$ cat src/rtl/trap_ctrl_mc_if.sv
// Trap request bundle between the issue channels, the trap controller and the interrupt SM.
interface trap_ctrl_mc_if #(
    parameter int N_CHAN = 2,
    parameter int TAG_W  = 32,
    parameter int CH_W   = (N_CHAN > 1) ? $clog2(N_CHAN) : 1
);
    logic [N_CHAN-1:0]       dec_valid;
    logic [5*N_CHAN-1:0]     dec_to;
    logic [5*N_CHAN-1:0]     dec_cmp;
    logic [TAG_W*N_CHAN-1:0] dec_tag;
    logic [N_CHAN-1:0]       en_int;
    logic                    flush;
    logic                    ovf_clr;
    logic                    trap_req;
    logic [CH_W-1:0]         trap_chan;
    logic [TAG_W-1:0]        trap_tag;
    logic [4:0]              trap_hit;
    logic                    trap_ack;
    logic [N_CHAN-1:0]       pend;
    logic [N_CHAN-1:0]       ovf;

    modport master (
        output dec_valid, dec_to, dec_cmp, dec_tag, en_int, flush, ovf_clr, trap_ack,
        input  trap_req, trap_chan, trap_tag, trap_hit, pend, ovf
    );

    modport slave (
        input  dec_valid, dec_to, dec_cmp, dec_tag, en_int, flush, ovf_clr, trap_ack,
        output trap_req, trap_chan, trap_tag, trap_hit, pend, ovf
    );
endinterface

$ cat src/rtl/trap_ctrl_mc.sv
// Multi-channel trap controller: per-channel trap evaluation, one pending entry per channel,
// arbitration and req/ack hand-off to the interrupt state machine.
//
// state | meaning
// IDLE  | no trap offered; grant an eligible pending channel if any
// REQ   | trap offered on trap_req, outputs frozen until trap_ack
module trap_ctrl_mc #(
    parameter int N_CHAN = 2,
    parameter int TAG_W  = 32,
    parameter int RR     = 1,
    localparam int CH_W  = (N_CHAN > 1) ? $clog2(N_CHAN) : 1
) (
    input  logic           clk,
    input  logic           reset,
    trap_ctrl_mc_if.slave  bus
);
    typedef enum logic {IDLE, REQ} state_t;

    state_t            state, state_nxt;
    logic [N_CHAN-1:0] capture, drop, acking, elig;
    logic [N_CHAN-1:0] pend_q, ovf_q;
    logic [TAG_W-1:0]  tag_q [N_CHAN];
    logic [4:0]        hbits_q [N_CHAN];
    logic [CH_W-1:0]   ptr_q, chan_q, grant;
    logic              grant_vld;
    logic [TAG_W-1:0]  out_tag_q;
    logic [4:0]        out_hit_q;
    logic              trap_req;

    // A hit on the channel being acked refills the slot instead of overflowing.
    always_comb begin
        logic hi;
        capture = '0;
        drop    = '0;
        acking  = '0;
        hi      = 1'b0;
        for (int i = 0; i < N_CHAN; i++) begin
            hi = bus.dec_valid[i] & bus.en_int[i]
                 & (|(bus.dec_to[5*i +: 5] & bus.dec_cmp[5*i +: 5]));
            acking[i]  = (state == REQ) && bus.trap_ack && (chan_q == CH_W'(i));
            capture[i] = hi && !bus.flush && (!pend_q[i] || acking[i]);
            drop[i]    = hi && !bus.flush && pend_q[i] && !acking[i];
        end
    end

    // Grant is suppressed during flush so the latched entry is never one being discarded.
    assign elig = pend_q & bus.en_int & {N_CHAN{~bus.flush}};

    always_comb begin
        int              base;
        logic [CH_W-1:0] idx;
        base      = (RR != 0) ? int'(ptr_q) : 0;
        idx       = '0;
        grant     = '0;
        grant_vld = 1'b0;
        for (int k = 0; k < N_CHAN; k++) begin
            idx = CH_W'((base + k) % N_CHAN);
            if (!grant_vld && elig[idx]) begin
                grant     = idx;
                grant_vld = 1'b1;
            end
        end
    end

    always_ff @(posedge clk) begin
        if (reset) state <= IDLE;
        else       state <= state_nxt;
    end

    always_comb begin
        state_nxt = state;
        case (state)
            IDLE:    if (grant_vld) state_nxt = REQ;
            REQ:     if (bus.trap_ack) state_nxt = IDLE;
            default: state_nxt = IDLE;
        endcase
    end

    always_comb begin
        trap_req = (state == REQ);
    end

    always_ff @(posedge clk) begin
        if (reset) begin
            pend_q <= '0;
            ovf_q  <= '0;
        end else begin
            for (int i = 0; i < N_CHAN; i++) begin
                if (capture[i])
                    pend_q[i] <= 1'b1;
                else if (acking[i] || (bus.flush && !((state == REQ) && (chan_q == CH_W'(i)))))
                    pend_q[i] <= 1'b0;
                if (drop[i])
                    ovf_q[i] <= 1'b1;
                else if (bus.ovf_clr)
                    ovf_q[i] <= 1'b0;
            end
        end
    end

    always_ff @(posedge clk) begin
        for (int i = 0; i < N_CHAN; i++) begin
            if (capture[i]) begin
                tag_q[i]   <= bus.dec_tag[TAG_W*i +: TAG_W];
                hbits_q[i] <= bus.dec_to[5*i +: 5] & bus.dec_cmp[5*i +: 5];
            end
        end
    end

    always_ff @(posedge clk) begin
        if (reset) begin
            chan_q    <= '0;
            out_tag_q <= '0;
            out_hit_q <= '0;
            ptr_q     <= '0;
        end else begin
            if ((state == IDLE) && grant_vld) begin
                chan_q    <= grant;
                out_tag_q <= tag_q[grant];
                out_hit_q <= hbits_q[grant];
            end
            if ((state == REQ) && bus.trap_ack)
                ptr_q <= (chan_q == CH_W'(N_CHAN - 1)) ? '0 : chan_q + CH_W'(1);
        end
    end

    assign bus.trap_req  = trap_req;
    assign bus.trap_chan = chan_q;
    assign bus.trap_tag  = out_tag_q;
    assign bus.trap_hit  = out_hit_q;
    assign bus.pend      = pend_q;
    assign bus.ovf       = ovf_q;
endmodule
$ cat src/flat_wrapper.sv
// flat-port wrapper written by rule: the top's interface ports become plain ports
module trap_ctrl_mc_flat 
#(
    parameter int N_CHAN = 2,
    parameter int TAG_W  = 32,
    parameter int RR     = 1,
    localparam int CH_W  = (N_CHAN > 1) ? $clog2(N_CHAN) : 1
)
  (clk, reset, bus_dec_valid, bus_dec_to, bus_dec_cmp, bus_dec_tag, bus_en_int, bus_flush, bus_ovf_clr, bus_trap_ack, bus_trap_req, bus_trap_chan, bus_trap_tag, bus_trap_hit, bus_pend, bus_ovf);
  trap_ctrl_mc_if #(.N_CHAN(N_CHAN), .TAG_W(TAG_W)) bus_i ();
  input  logic clk;
  input  logic reset;
  input wire logic [$bits(bus_i.dec_valid)-1:0] bus_dec_valid;
  input wire logic [$bits(bus_i.dec_to)-1:0] bus_dec_to;
  input wire logic [$bits(bus_i.dec_cmp)-1:0] bus_dec_cmp;
  input wire logic [$bits(bus_i.dec_tag)-1:0] bus_dec_tag;
  input wire logic [$bits(bus_i.en_int)-1:0] bus_en_int;
  input wire logic [$bits(bus_i.flush)-1:0] bus_flush;
  input wire logic [$bits(bus_i.ovf_clr)-1:0] bus_ovf_clr;
  input wire logic [$bits(bus_i.trap_ack)-1:0] bus_trap_ack;
  output wire logic [$bits(bus_i.trap_req)-1:0] bus_trap_req;
  output wire logic [$bits(bus_i.trap_chan)-1:0] bus_trap_chan;
  output wire logic [$bits(bus_i.trap_tag)-1:0] bus_trap_tag;
  output wire logic [$bits(bus_i.trap_hit)-1:0] bus_trap_hit;
  output wire logic [$bits(bus_i.pend)-1:0] bus_pend;
  output wire logic [$bits(bus_i.ovf)-1:0] bus_ovf;
  assign bus_i.dec_valid = bus_dec_valid;
  assign bus_i.dec_to = bus_dec_to;
  assign bus_i.dec_cmp = bus_dec_cmp;
  assign bus_i.dec_tag = bus_dec_tag;
  assign bus_i.en_int = bus_en_int;
  assign bus_i.flush = bus_flush;
  assign bus_i.ovf_clr = bus_ovf_clr;
  assign bus_i.trap_ack = bus_trap_ack;
  assign bus_trap_req = bus_i.trap_req;
  assign bus_trap_chan = bus_i.trap_chan;
  assign bus_trap_tag = bus_i.trap_tag;
  assign bus_trap_hit = bus_i.trap_hit;
  assign bus_pend = bus_i.pend;
  assign bus_ovf = bus_i.ovf;
  trap_ctrl_mc #(.N_CHAN(N_CHAN), .TAG_W(TAG_W), .RR(RR)) u_core (.clk(clk), .reset(reset), .bus(bus_i));
endmodule
$ cat config.mk
export PLATFORM = asap7
export DESIGN_NAME = trap_ctrl_mc_flat
export DESIGN_NICKNAME = d
export VERILOG_FILES = /design/src/rtl/trap_ctrl_mc_if.sv /design/src/rtl/trap_ctrl_mc.sv /design/src/flat_wrapper.sv
export SDC_FILE = /design/constraint.sdc
export NUM_CORES = 1
export LEC_CHECK = 0
export BUFFER_PORTS_ARGS = -buffer_cell BUFx2_ASAP7_75t_R
export CAP_MARGIN = 20
export CORE_UTILIZATION = 35
export CORNER = TC
export CTS_BUF_LIST = BUFx8_ASAP7_75t_R
export CTS_CLUSTER_SIZE = 25
export DETAILED_ROUTE_END_ITERATION = 10
export MAX_ROUTING_LAYER = M5
export PLACE_DENSITY_LB_ADDON = 0.15
export SLEW_MARGIN = 20
export SYNTH_ARGS = -nofsm -noshare
export SYNTH_HDL_FRONTEND = slang
export SYNTH_SLANG_ARGS = --single-unit
$ cat constraint.sdc
# times in ps, capacitances in fF
create_clock -name clk -period 420 [get_ports clk]
set_input_delay 0 -clock clk [delete_from_list [all_inputs] [get_ports clk]]
set_output_delay 0 -clock clk [all_outputs]
set_load 0.5 [all_outputs]
==> results of run 1 <==
## critical path, cell delays in order (launching register included)
cell	delay, ps
DFFHQNx1	75
INVx4	21
AO31x2	56
BUFx3	50
AND5x1	47
BUFx2	19
AO21x1	15
BUFx2	19
## metrics by stage
step	util [%]	cell area, um^2	std cells	total power (uW)	hold WS [ps]
CTS	46.2	107	1028	937	-19.3
floorplan	-	82.6	631	584	14.0
finish	46.2	107	1030	933	4.13
global placement	38.9	89.9	825	613	36.0
global route	46.2	107	1030	959	1.24
detailed placement	38.9	89.9	825	615	36.4
## worst max-delay path by stage
stage | from | end | slack (ps) | depth (start not counted)
global placement | u_core.bus.trap_req | u_core.tag_q[1][13] | 132 | 4
CTS | u_core.bus.trap_req | u_core.hbits_q[1][3] | 106 | 7
finish | u_core.bus.trap_req | u_core.hbits_q[1][1] | 101 | 7
detailed placement | u_core.bus.trap_req | u_core.tag_q[1][13] | 129 | 4
floorplan | u_core.bus.trap_req | u_core.tag_q[1][13] | 190 | 6
global route | u_core.bus.trap_req | u_core.hbits_q[1][3] | 93 | 7
## placed cells by master (no fill, tap or decap), drive strengths merged
| cell | Yosys | routed |
|---|---|---|
| AOI211 | 2 | 2 |
| AO222 | 2 | 2 |
| NOR3 | 1 | 1 |
| NAND3 | 39 | 39 |
| AND4 | 64 | 64 |
| AND5 | 10 | 10 |
| OR3 | 1 | 1 |
| AND3 | 4 | 4 |
| NOR2 | 40 | 40 |
| AO22 | 2 | 2 |
| INV | 122 | 133 |
| AOI21 | 2 | 2 |
| BUF | 58 | 334 |
| DFFHQN | 118 | 118 |
| AOI22 | 1 | 1 |
| OA211 | 3 | 3 |
| OA21 | 2 | 2 |
| AO32 | 39 | 39 |
| AO31 | 2 | 2 |
| NAND2 | 4 | 4 |
| OR2 | 4 | 4 |
| AO21 | 111 | 111 |
## repair_timing
| item | CTS | global route |
|---|---|---|
| hold buffers | 172 | 2 |
| resized for setup | 0 | 0 |
| endpoints found under the hold margin | 80 | 1 |
| setup buffers | 0 | 0 |
## sequential cells by signal, indices dropped and copies added (netlist names)
name,cells
u_core.tag_q,64
u_core.bus.ovf,2
u_core.bus.pend,2
u_core.bus.trap_chan,1
u_core.bus.trap_tag,32
u_core.bus.trap_req,1
u_core.hbits_q,10
u_core.bus.trap_hit,5
u_core.ptr_q,1
## kinds of logic (layout without fill, tap and decap cells)
group / count (synthesis) / count (layout) / synth area share, %
AO/OA/AOI/OAI: 166 / 166 / 20.5
buffers and inverters: 180 / 467 / 14.2
flip-flops: 118 / 118 / 41.7
AND/OR/NAND/NOR: 167 / 167 / 23.7
## layout make-up
type | instances | area share [%]
flip-flops and latches | 118 | 32.2
inverters | 122 | 5.09
repair buffers | 314 | 21.6
multi-input cells | 333 | 34.1
clock inverters | 11 | 0.669
well taps | 112 | 3.06
clock buffers | 20 | 3.28
## power breakdown
group / switching, uW / internal, uW / total, uW
combinational: 83.8 / 102 / 186
sequential: 30.6 / 417 / 448
clock: 131 / 168 / 299
## layer usage
metal  up-vias  global-route usage [%]
M6           0                       -
M4          83                    3.06
M3         328                    18.5
M7           -                       -
M1        2734                       -
M2        3547                    17.1
M5           0                    2.19
==> results.json, run 1 <==
{
  "outcome": "finished clean",
  "io_buffers": 135,
  "clkLatencyLatePin_ps": 62,
  "required_ps": 470,
  "cts_made_buffers": 17,
  "wl_m4_um": 140,
  "leakagePower_uw": 0.0939,
  "n_fill_cell": 1253,
  "ys_seq_area_share_pct": 41.7,
  "finalSetupViolations": 0,
  "htree_levels": 4,
  "fp.dieW_um": 17.4,
  "dieArea_um2": 301,
  "yosys_register_bits": 118,
  "highest_layer": "M5",
  "hp-start": "bus_dec_tag[39]",
  "relSlewSlack_pct": 12.9,
  "worstHoldPathCells": 5,
  "min_period_ps": 319,
  "hold_violations": 0,
  "routabilityCongestion": 0.570,
  "slew_violations": 0,
  "yosysMostFrequentCell": "DFFHQNx1",
  "arrival_ps": 369,
  "ff_latch_area_um2": 34.4,
  "r2r-start": "u_core.bus.trap_req",
  "holdCritPathClass": "in -> reg",
  "routed_wl_um": 2060,
  "maxCapViolations": 0,
  "grt-ovfl-total": 0,
  "synth_cell_types": 32,
  "grt_max_degree": 76,
  "ys_warn_count": 1,
  "drt_iter0_drc": 116,
  "peakVddDrop_uv": 2970,
  "startpoint_type": "flip-flop",
  "timing.final.ws_setup_ps": 101,
  "wl_m3_um": 1080,
  "multi_input_area_um2": 36.4,
  "synth_nets": 724,
  "clkTransAtPathRegs_ps": 15,
  "async_reset_ff_share_pct": 0,
  "synth_top_area_share_pct": 41.7,
  "reg2reg_depth": 7,
  "antenna_cells": 0,
  "synth_area_leaders": "DFFHQNx1 (42%), AO21x1 (9.7%), AND4x1 (7.9%)",
  "timing.final.crit_share_pct": 76.0,
  "nNetsFinal": 999,
  "end_kind": "flip-flop",
  "cts_tree": "built",
  "crit_type": "reg -> reg",
  "r2r_slack_ps": 101,
  "postSynthCellCount": 631,
  "dp_hpwl_um": 1400,
  "setup_tns_ps": 0,
  "clk_path_buf_depth": 2,
  "core_um2": 231,
  "r2r_end": "u_core.hbits_q[1][1]",
  "firstDrtPassIters": 3,
  "avgSynthCellArea_um2": 0.131,
  "ioPinCount": 136,
  "powerDensity_nw_per_um2": 8740,
  "drive_gt1_share_pct": 41.9,
  "m2_length_um": 773,
  "areaGrowthSynthToFinish_pct": 29.3,
  "holdPathEnd": "u_core.tag_q[1][7]",
  "clock.fmax_mhz": 3130,
  "synth_common_cells": "DFFHQNx1 (118), INVx1 (117), AO21x1 (92)",
  "critical_path.max_fanout": 21,
  "die_y_um": 17.4,
  "synth_top_area_cell": "DFFHQNx1",
  "viasPerCell": 6.50,
  "synthesis.area_um2": 82.6,
  "grt_pass1_wl_um": 3270,
  "clock-root-buffer": "BUFx8",
  "clkSinkCount": 118,
  "routed-via-count": 6692,
  "fin_worst_skew_ps": 3.61,
  "rsz0062_at_grt": "false",
  "initial_core_util_pct": 35.7,
  "gr-usage-all-layers_pct": 11.0,
  "pre_cts_slack_ps": 129,
  "yosys_most_used_dff": "DFFHQNx1",
  "worst_pin_slew_ps": 279,
  "wl_per_cell_um": 2.00,
  "drcViolationCount": 0,
  "grt_pass1_vias": 6813,
  "antenna_left": 0,
  "num_rows": 56
}
No activity file was read; power rests on OpenSTA's default activity.
==> run 2, diff against run 1 <==
==> constraint.sdc (replaced) <==
# times in ps, capacitances in fF
create_clock -name clk -period 273 [get_ports clk]
set_input_delay 0 -clock clk [delete_from_list [all_inputs] [get_ports clk]]
set_output_delay 0 -clock clk [all_outputs]
set_load 0.5 [all_outputs]
==> run 2 against run 1 <==
Effect of this change:
- combinational power increased by 55%
- largest power group unchanged
- clock-buffer cell count is 1 lower
- routed wire length shrank 0.34%
- sequential cell count did not move
- power up 53%
==> results.json, run 2 (synthesized netlist as in run 1, its figures left out) <==
{
  "antenna_cells": 0,
  "slew_violations": 0,
  "required_ps": 322,
  "grt-ovfl-total": 0,
  "drcViolationCount": 0,
  "clock.fmax_mhz": 3860,
  "dieArea_um2": 301,
  "hold_violations": 0,
  "p_sw_uw": 380,
  "worstHoldPathCells": 4,
  "cpMaxStageDelayCell": "DFFHQNx1",
  "routabilityCongestion": 0.579,
  "dp_hpwl_um": 1470,
  "end_kind": "flip-flop",
  "initial_core_util_pct": 35.7,
  "cp.depth": 7,
  "nNetsFinal": 1014,
  "crit_buf_inv": 4,
  "clk_path_buf_depth": 2,
  "clkPwrFrac_pct": 31.5,
  "viasPerCell": 6.32,
  "clkLatencyLatePin_ps": 62,
  "cpMostUsedCell": "BUFx2",
  "cts_tree": "built",
  "timing.final.crit_share_pct": 95.0,
  "design_area_um2": 108,
  "maxCapViolations": 0,
  "mostFrequentLayoutCell": "BUFx2",
  "routed_wl_um": 2060,
  "min_period_ps": 259,
  "largest_reg_flops": 64,
  "comb_power_share_pct": 20.2,
  "grt_max_degree": 54,
  "worst_pin_slew_ps": 137,
  "cts_made_buffers": 17,
  "htree_levels": 4,
  "routed-via-count": 6609,
  "holdPathEnd": "u_core.ptr_q",
  "rsz0062_at_grt": "false",
  "r2r_end": "u_core.hbits_q[0][0]",
  "finalSetupViolations": 0,
  "critical_path.max_fanout": 20,
  "arrival_ps": 309,
  "slowest_delay_ps": 63,
  "areaGrowthSynthToFinish_pct": 31.2,
  "ioPinCount": 136,
  "antenna_left": 0,
  "clock-root-buffer": "BUFx8",
  "die_y_um": 17.4,
  "fp.dieW_um": 17.4,
  "p_seq_share_pct": 48.3,
  "final_cells": 1046,
  "cp_cell_sequence": "INVx4, AO31x2, BUFx4f, AND5x1, BUFx2, AO21x1, BUFx2",
  "swShare_pct": 26.6,
  "grt_pass1_vias": 6851,
  "placed_cell_area_um2": 91.5,
  "reg2reg_depth": 7,
  "largest-register": "u_core.tag_q",
  "drt_iter0_drc": 136,
  "intPower_uw": 1050,
  "drive_gt1_share_pct": 42.7,
  "io_buffers": 135,
  "startpoint_type": "flip-flop",
  "core_um2": 231,
  "r2r_slack_ps": 14,
  "grt_pass1_wl_um": 3270,
  "crit_family": "buffers and inverters",
  "num_rows": 56,
  "holdCritPathClass": "in -> reg",
  "hp-start": "bus_trap_ack",
  "fin_worst_skew_ps": 3.76,
  "peakVddDrop_uv": 4980,
  "firstDrtPassIters": 3,
  "mostFrequentLayoutCells": "BUFx2 (310), INVx1 (121), DFFHQNx1 (118), AO21x1 (92), AND4x1 (64)",
  "outcome": "finished clean",
  "clkSinkCount": 118,
  "wl_per_cell_um": 1.97,
  "relSlewSlack_pct": 57.2,
  "r2r-start": "u_core.bus.trap_req",
  "setup_tns_ps": 0,
  "clkTransAtPathRegs_ps": 14,
  "gr-usage-all-layers_pct": 11.0,
  "dp.cells": 839,
  "leakagePower_uw": 0.0973,
  "powerDensity_nw_per_um2": 13200,
  "crit_type": "reg -> reg"
}
[run 2: changes by cell type in the layout (fill, tap and decap cells not counted), sizes merged]
| cell | delta |
|---|---|
| BUF | +14 |
| INV | +2 |
[run 2: how the worst max path moves through the flow]
stage | startpoint | to
3_5_place_dp | bus_dec_cmp[3] | u_core.tag_q[0][6]
5_1_grt | u_core.bus.trap_req | u_core.hbits_q[0][0]
4_1_cts | u_core.bus.trap_req | u_core.hbits_q[0][3]
3_3_place_gp | bus_dec_cmp[3] | u_core.tag_q[0][6]
2_1_floorplan | u_core.bus.trap_req | u_core.tag_q[1][13]
6_report | u_core.bus.trap_req | u_core.hbits_q[0][0]
[run 2: metrics by stage]
| step | hold slack [ps] | setup slack, ps | util [%] | total power [uW] |
|---|---|---|---|---|
| after CTS | 0.202 | 9.18 | 46.9 | 1440 |
| after global placement | 36.0 | 28.5 | 39.6 | 948 |
| after detailed placement | 36.4 | 26.5 | 39.6 | 950 |
| after floorplan | 14.0 | 42.8 | - | 899 |
| after global routing | 0.628 | 4.36 | 46.9 | 1470 |
| final | 3.48 | 13.7 | 46.9 | 1430 |
[run 2: repair_timing]
action | CTS | global route
hold endpoints to repair | 85 | 0
setup endpoints to repair | 0 | 1
hold buffers | 175 | 0
setup buffers | 0 | 0
resized for setup | 0 | 1
[run 2: routing by layer]
metal	vias to the layer above	routed length (um)	global-route usage, %
M2	3461	772	17.2
M4	82	125	2.75
M3	300	1090	18.6
M7	-	0	-
M1	2766	-	-
M5	0	71	2.34
M6	0	0	-
[run 2: final cells by class]
| type | count | area, um^2 |
|---|---|---|
| multi-input cells | 333 | 36.4 |
| repair buffers | 329 | 24.7 |
| clock buffers | 19 | 3.32 |
| well taps | 112 | 3.27 |
| fillers | 1259 | 123 |
| inverters | 122 | 5.44 |
| clock inverters | 13 | 0.802 |
| flip-flops and latches | 118 | 34.4 |
[run 2: worst min-delay path: cells and delay by family]
family | cells | cell delay [ps]
buffers and inverters | 2 | 37
and+or+nand+nor | 1 | 9
AOI/OAI and AO/OA | 1 | 30
[run 2: power groups by stage]
stage	registers [uW]	clock network (uW)	logic, uW
2_1_floorplan	697	0	202
3_3_place_gp	707	0	242
3_5_place_dp	707	0	243
4_1_cts	691	455	290
5_1_grt	693	473	304
6_report	690	451	289
==> run 3, diff against run 2 <==
--- a/config.mk
+++ b/config.mk
@@ -12,7 +12,6 @@
 export CTS_BUF_LIST = BUFx8_ASAP7_75t_R
 export CTS_CLUSTER_SIZE = 25
 export DETAILED_ROUTE_END_ITERATION = 10
-export MAX_ROUTING_LAYER = M5
 export PLACE_DENSITY_LB_ADDON = 0.15
 export SLEW_MARGIN = 20
 export SYNTH_ARGS = -nofsm -noshare
==> run 3 against run 2 <==
Effect of this change:
- non-clock buffer count is the same
- worst setup slack lost 3.9 ps
- die area is the same
- routed wire length shrank 0.73%
- global-route usage shrank 2.6 points
- first-iteration DRC count grew 32%
- clock-buffer cell count shrank 1
- sequential power is essentially flat
- largest power group unchanged
- power shrank 0.80%
- fmax shrank 1.5%
==> results.json, run 3 (synthesized netlist as in run 1, its figures left out) <==
{
  "mostFrequentLayoutCells": "BUFx2 (310), INVx1 (121), DFFHQNx1 (118), AO21x1 (92), AND4x1 (64)",
  "setup_tns_ps": 0,
  "cts_hold_buf": 175,
  "swShare_pct": 26.8,
  "grt_pass1_wl_um": 3200,
  "hold_violations": 0,
  "wl_m3_um": 1060,
  "die_y_um": 17.4,
  "dp_hpwl_um": 1460,
  "finalSetupViolations": 0,
  "comb_power_share_pct": 20.4,
  "outcome": "finished clean",
  "intPower_uw": 1040,
  "areaGrowthSynthToFinish_pct": 30.9,
  "grt_most_used_layer": "M3",
  "gr-usage-all-layers_pct": 8.34,
  "peakVddDrop_uv": 5180,
  "antenna_left": 0,
  "largest_reg_flops": 64,
  "viasPerCell": 6.40,
  "htree_levels": 4,
  "cpMostUsedCell": "BUFx2",
  "p_sw_uw": 380,
  "routabilityCongestion": 0.543,
  "timing.final.crit_share_pct": 96.4,
  "grt-ovfl-total": 0,
  "dp.cells": 839,
  "postCtsSetupRepairBufs": 0,
  "clkPwrFrac_pct": 31.1,
  "powerDensity_nw_per_um2": 13100,
  "clkLatencyLatePin_ps": 61,
  "ioPinCount": 136,
  "antenna_cells": 0,
  "cpMaxStageDelayCell": "DFFHQNx1",
  "wl_per_cell_um": 1.95,
  "end_kind": "flip-flop",
  "worst_pin_slew_ps": 139,
  "r2r_slack_ps": 10,
  "rsz0062_at_grt": "false",
  "design_area_um2": 108,
  "relSlewSlack_pct": 56.5,
  "final_cells": 1045,
  "drcViolationCount": 0,
  "clock-root-buffer": "BUFx8",
  "min_period_ps": 263,
  "reg2reg_depth": 7,
  "io_buffers": 135,
  "critical_path.max_fanout": 20,
  "grt_pass1_vias": 6787,
  "routed_wl_um": 2040,
  "initial_core_util_pct": 35.7,
  "largest-register": "u_core.tag_q",
  "use_m2_pct": 17.2,
  "grt_util_m3_pct": 17.9,
  "fp.dieW_um": 17.4,
  "mostFrequentLayoutCell": "BUFx2",
  "arrival_ps": 312,
  "r2r-start": "u_core.bus.trap_req",
  "core_um2": 231,
  "leakagePower_uw": 0.0969,
  "cts_made_buffers": 17,
  "hp-start": "reset",
  "cts_resized": 0,
  "maxCapViolations": 0,
  "num_rows": 56,
  "holdCritPathClass": "in -> reg",
  "startpoint_type": "flip-flop",
  "worstSetupEndpoint": "u_core.hbits_q[0][4]",
  "clkTransAtPathRegs_ps": 15,
  "grt_use_m4_pct": 2.63,
  "dieArea_um2": 301,
  "m2_length_um": 753,
  "fin_worst_skew_ps": 3.57,
  "nNetsFinal": 1014,
  "grt_max_degree": 56,
  "drive_gt1_share_pct": 42.7,
  "clock.fmax_mhz": 3800,
  "drt_iter0_drc": 179,
  "crit_type": "reg -> reg",
  "slowest_delay_ps": 63,
  "p_seq_share_pct": 48.6,
  "clk_path_buf_depth": 2,
  "clkSinkCount": 118,
  "cp_cell_sequence": "INVx4, AO31x2, BUFx3, AND5x1, BUFx2, AO21x1, BUFx2",
  "placed_cell_area_um2": 91.4,
  "cts_tree": "built",
  "routed-via-count": 6690,
  "r2r_end": "u_core.hbits_q[0][4]",
  "slew_violations": 0,
  "firstDrtPassIters": 4,
  "startpoint": "u_core.bus.trap_req",
  "required_ps": 322,
  "wl_m4_um": 145
}
## run 3: cell types whose count changed in the layout (fill, tap and decap cells not counted), sizes merged
| cell | before | now |
|---|---|---|
| BUF | 348 | 347 |
## run 3: stage by stage
step | power [uW] | setup WS (ps) | util, % | hold slack, ps
after floorplan | 899 | 42.8 | - | 14.0
after global placement | 948 | 28.5 | 39.6 | 36.1
after detailed placement | 949 | 26.0 | 39.6 | 36.4
after CTS | 1430 | 11.5 | 46.8 | 0.960
after global routing | 1460 | 3.23 | 46.8 | 1.61
final | 1420 | 9.84 | 46.8 | 3.83
## run 3: layout make-up
type                       instances  area [um^2]
sequential                       118         34.4
tap                              112         3.27
multi-input combinational        333         36.4
clock inverter                    13        0.831
timing repair buffer             329         24.6
fill                            1218          123
clock buffer                      18         3.15
inverter                         122         5.44
## run 3: worst min-delay path by stage
stage | endpoint | cells after the start
after global routing | u_core.ptr_q | 4
after global placement | u_core.tag_q[1][9] | 3
after detailed placement | u_core.tag_q[1][2] | 3
after floorplan | u_core.bus.trap_req | 2
after CTS | u_core.ptr_q | 4
final | u_core.bus.trap_tag[23] | 4
## run 3: power by group through the flow
stage / clock, uW / sequential (uW) / combinational [uW]
after floorplan: 0 / 697 / 202
after global placement: 0 / 706 / 242
after detailed placement: 0 / 706 / 243
after CTS: 446 / 690 / 290
after global routing: 463 / 693 / 305
final: 441 / 689 / 289
## run 3: worst max-delay path, delay by kind of cell, from the launching register on
family	cells	cell delay, ps
buffers and inverters	4	92
DFF	1	63
AOI/OAI and AO/OA	2	45
and+or+nand+nor	1	46
## run 3: per-layer routing
| layer | vias to the layer above | part of all wire [%] |
|---|---|---|
| M1 | 2765 | - |
| M2 | 3507 | 37 |
| M3 | 338 | 52 |
| M4 | 80 | 7.1 |
| M5 | 0 | 4.1 |
| M6 | 0 | 0 |
| M7 | - | 0 |
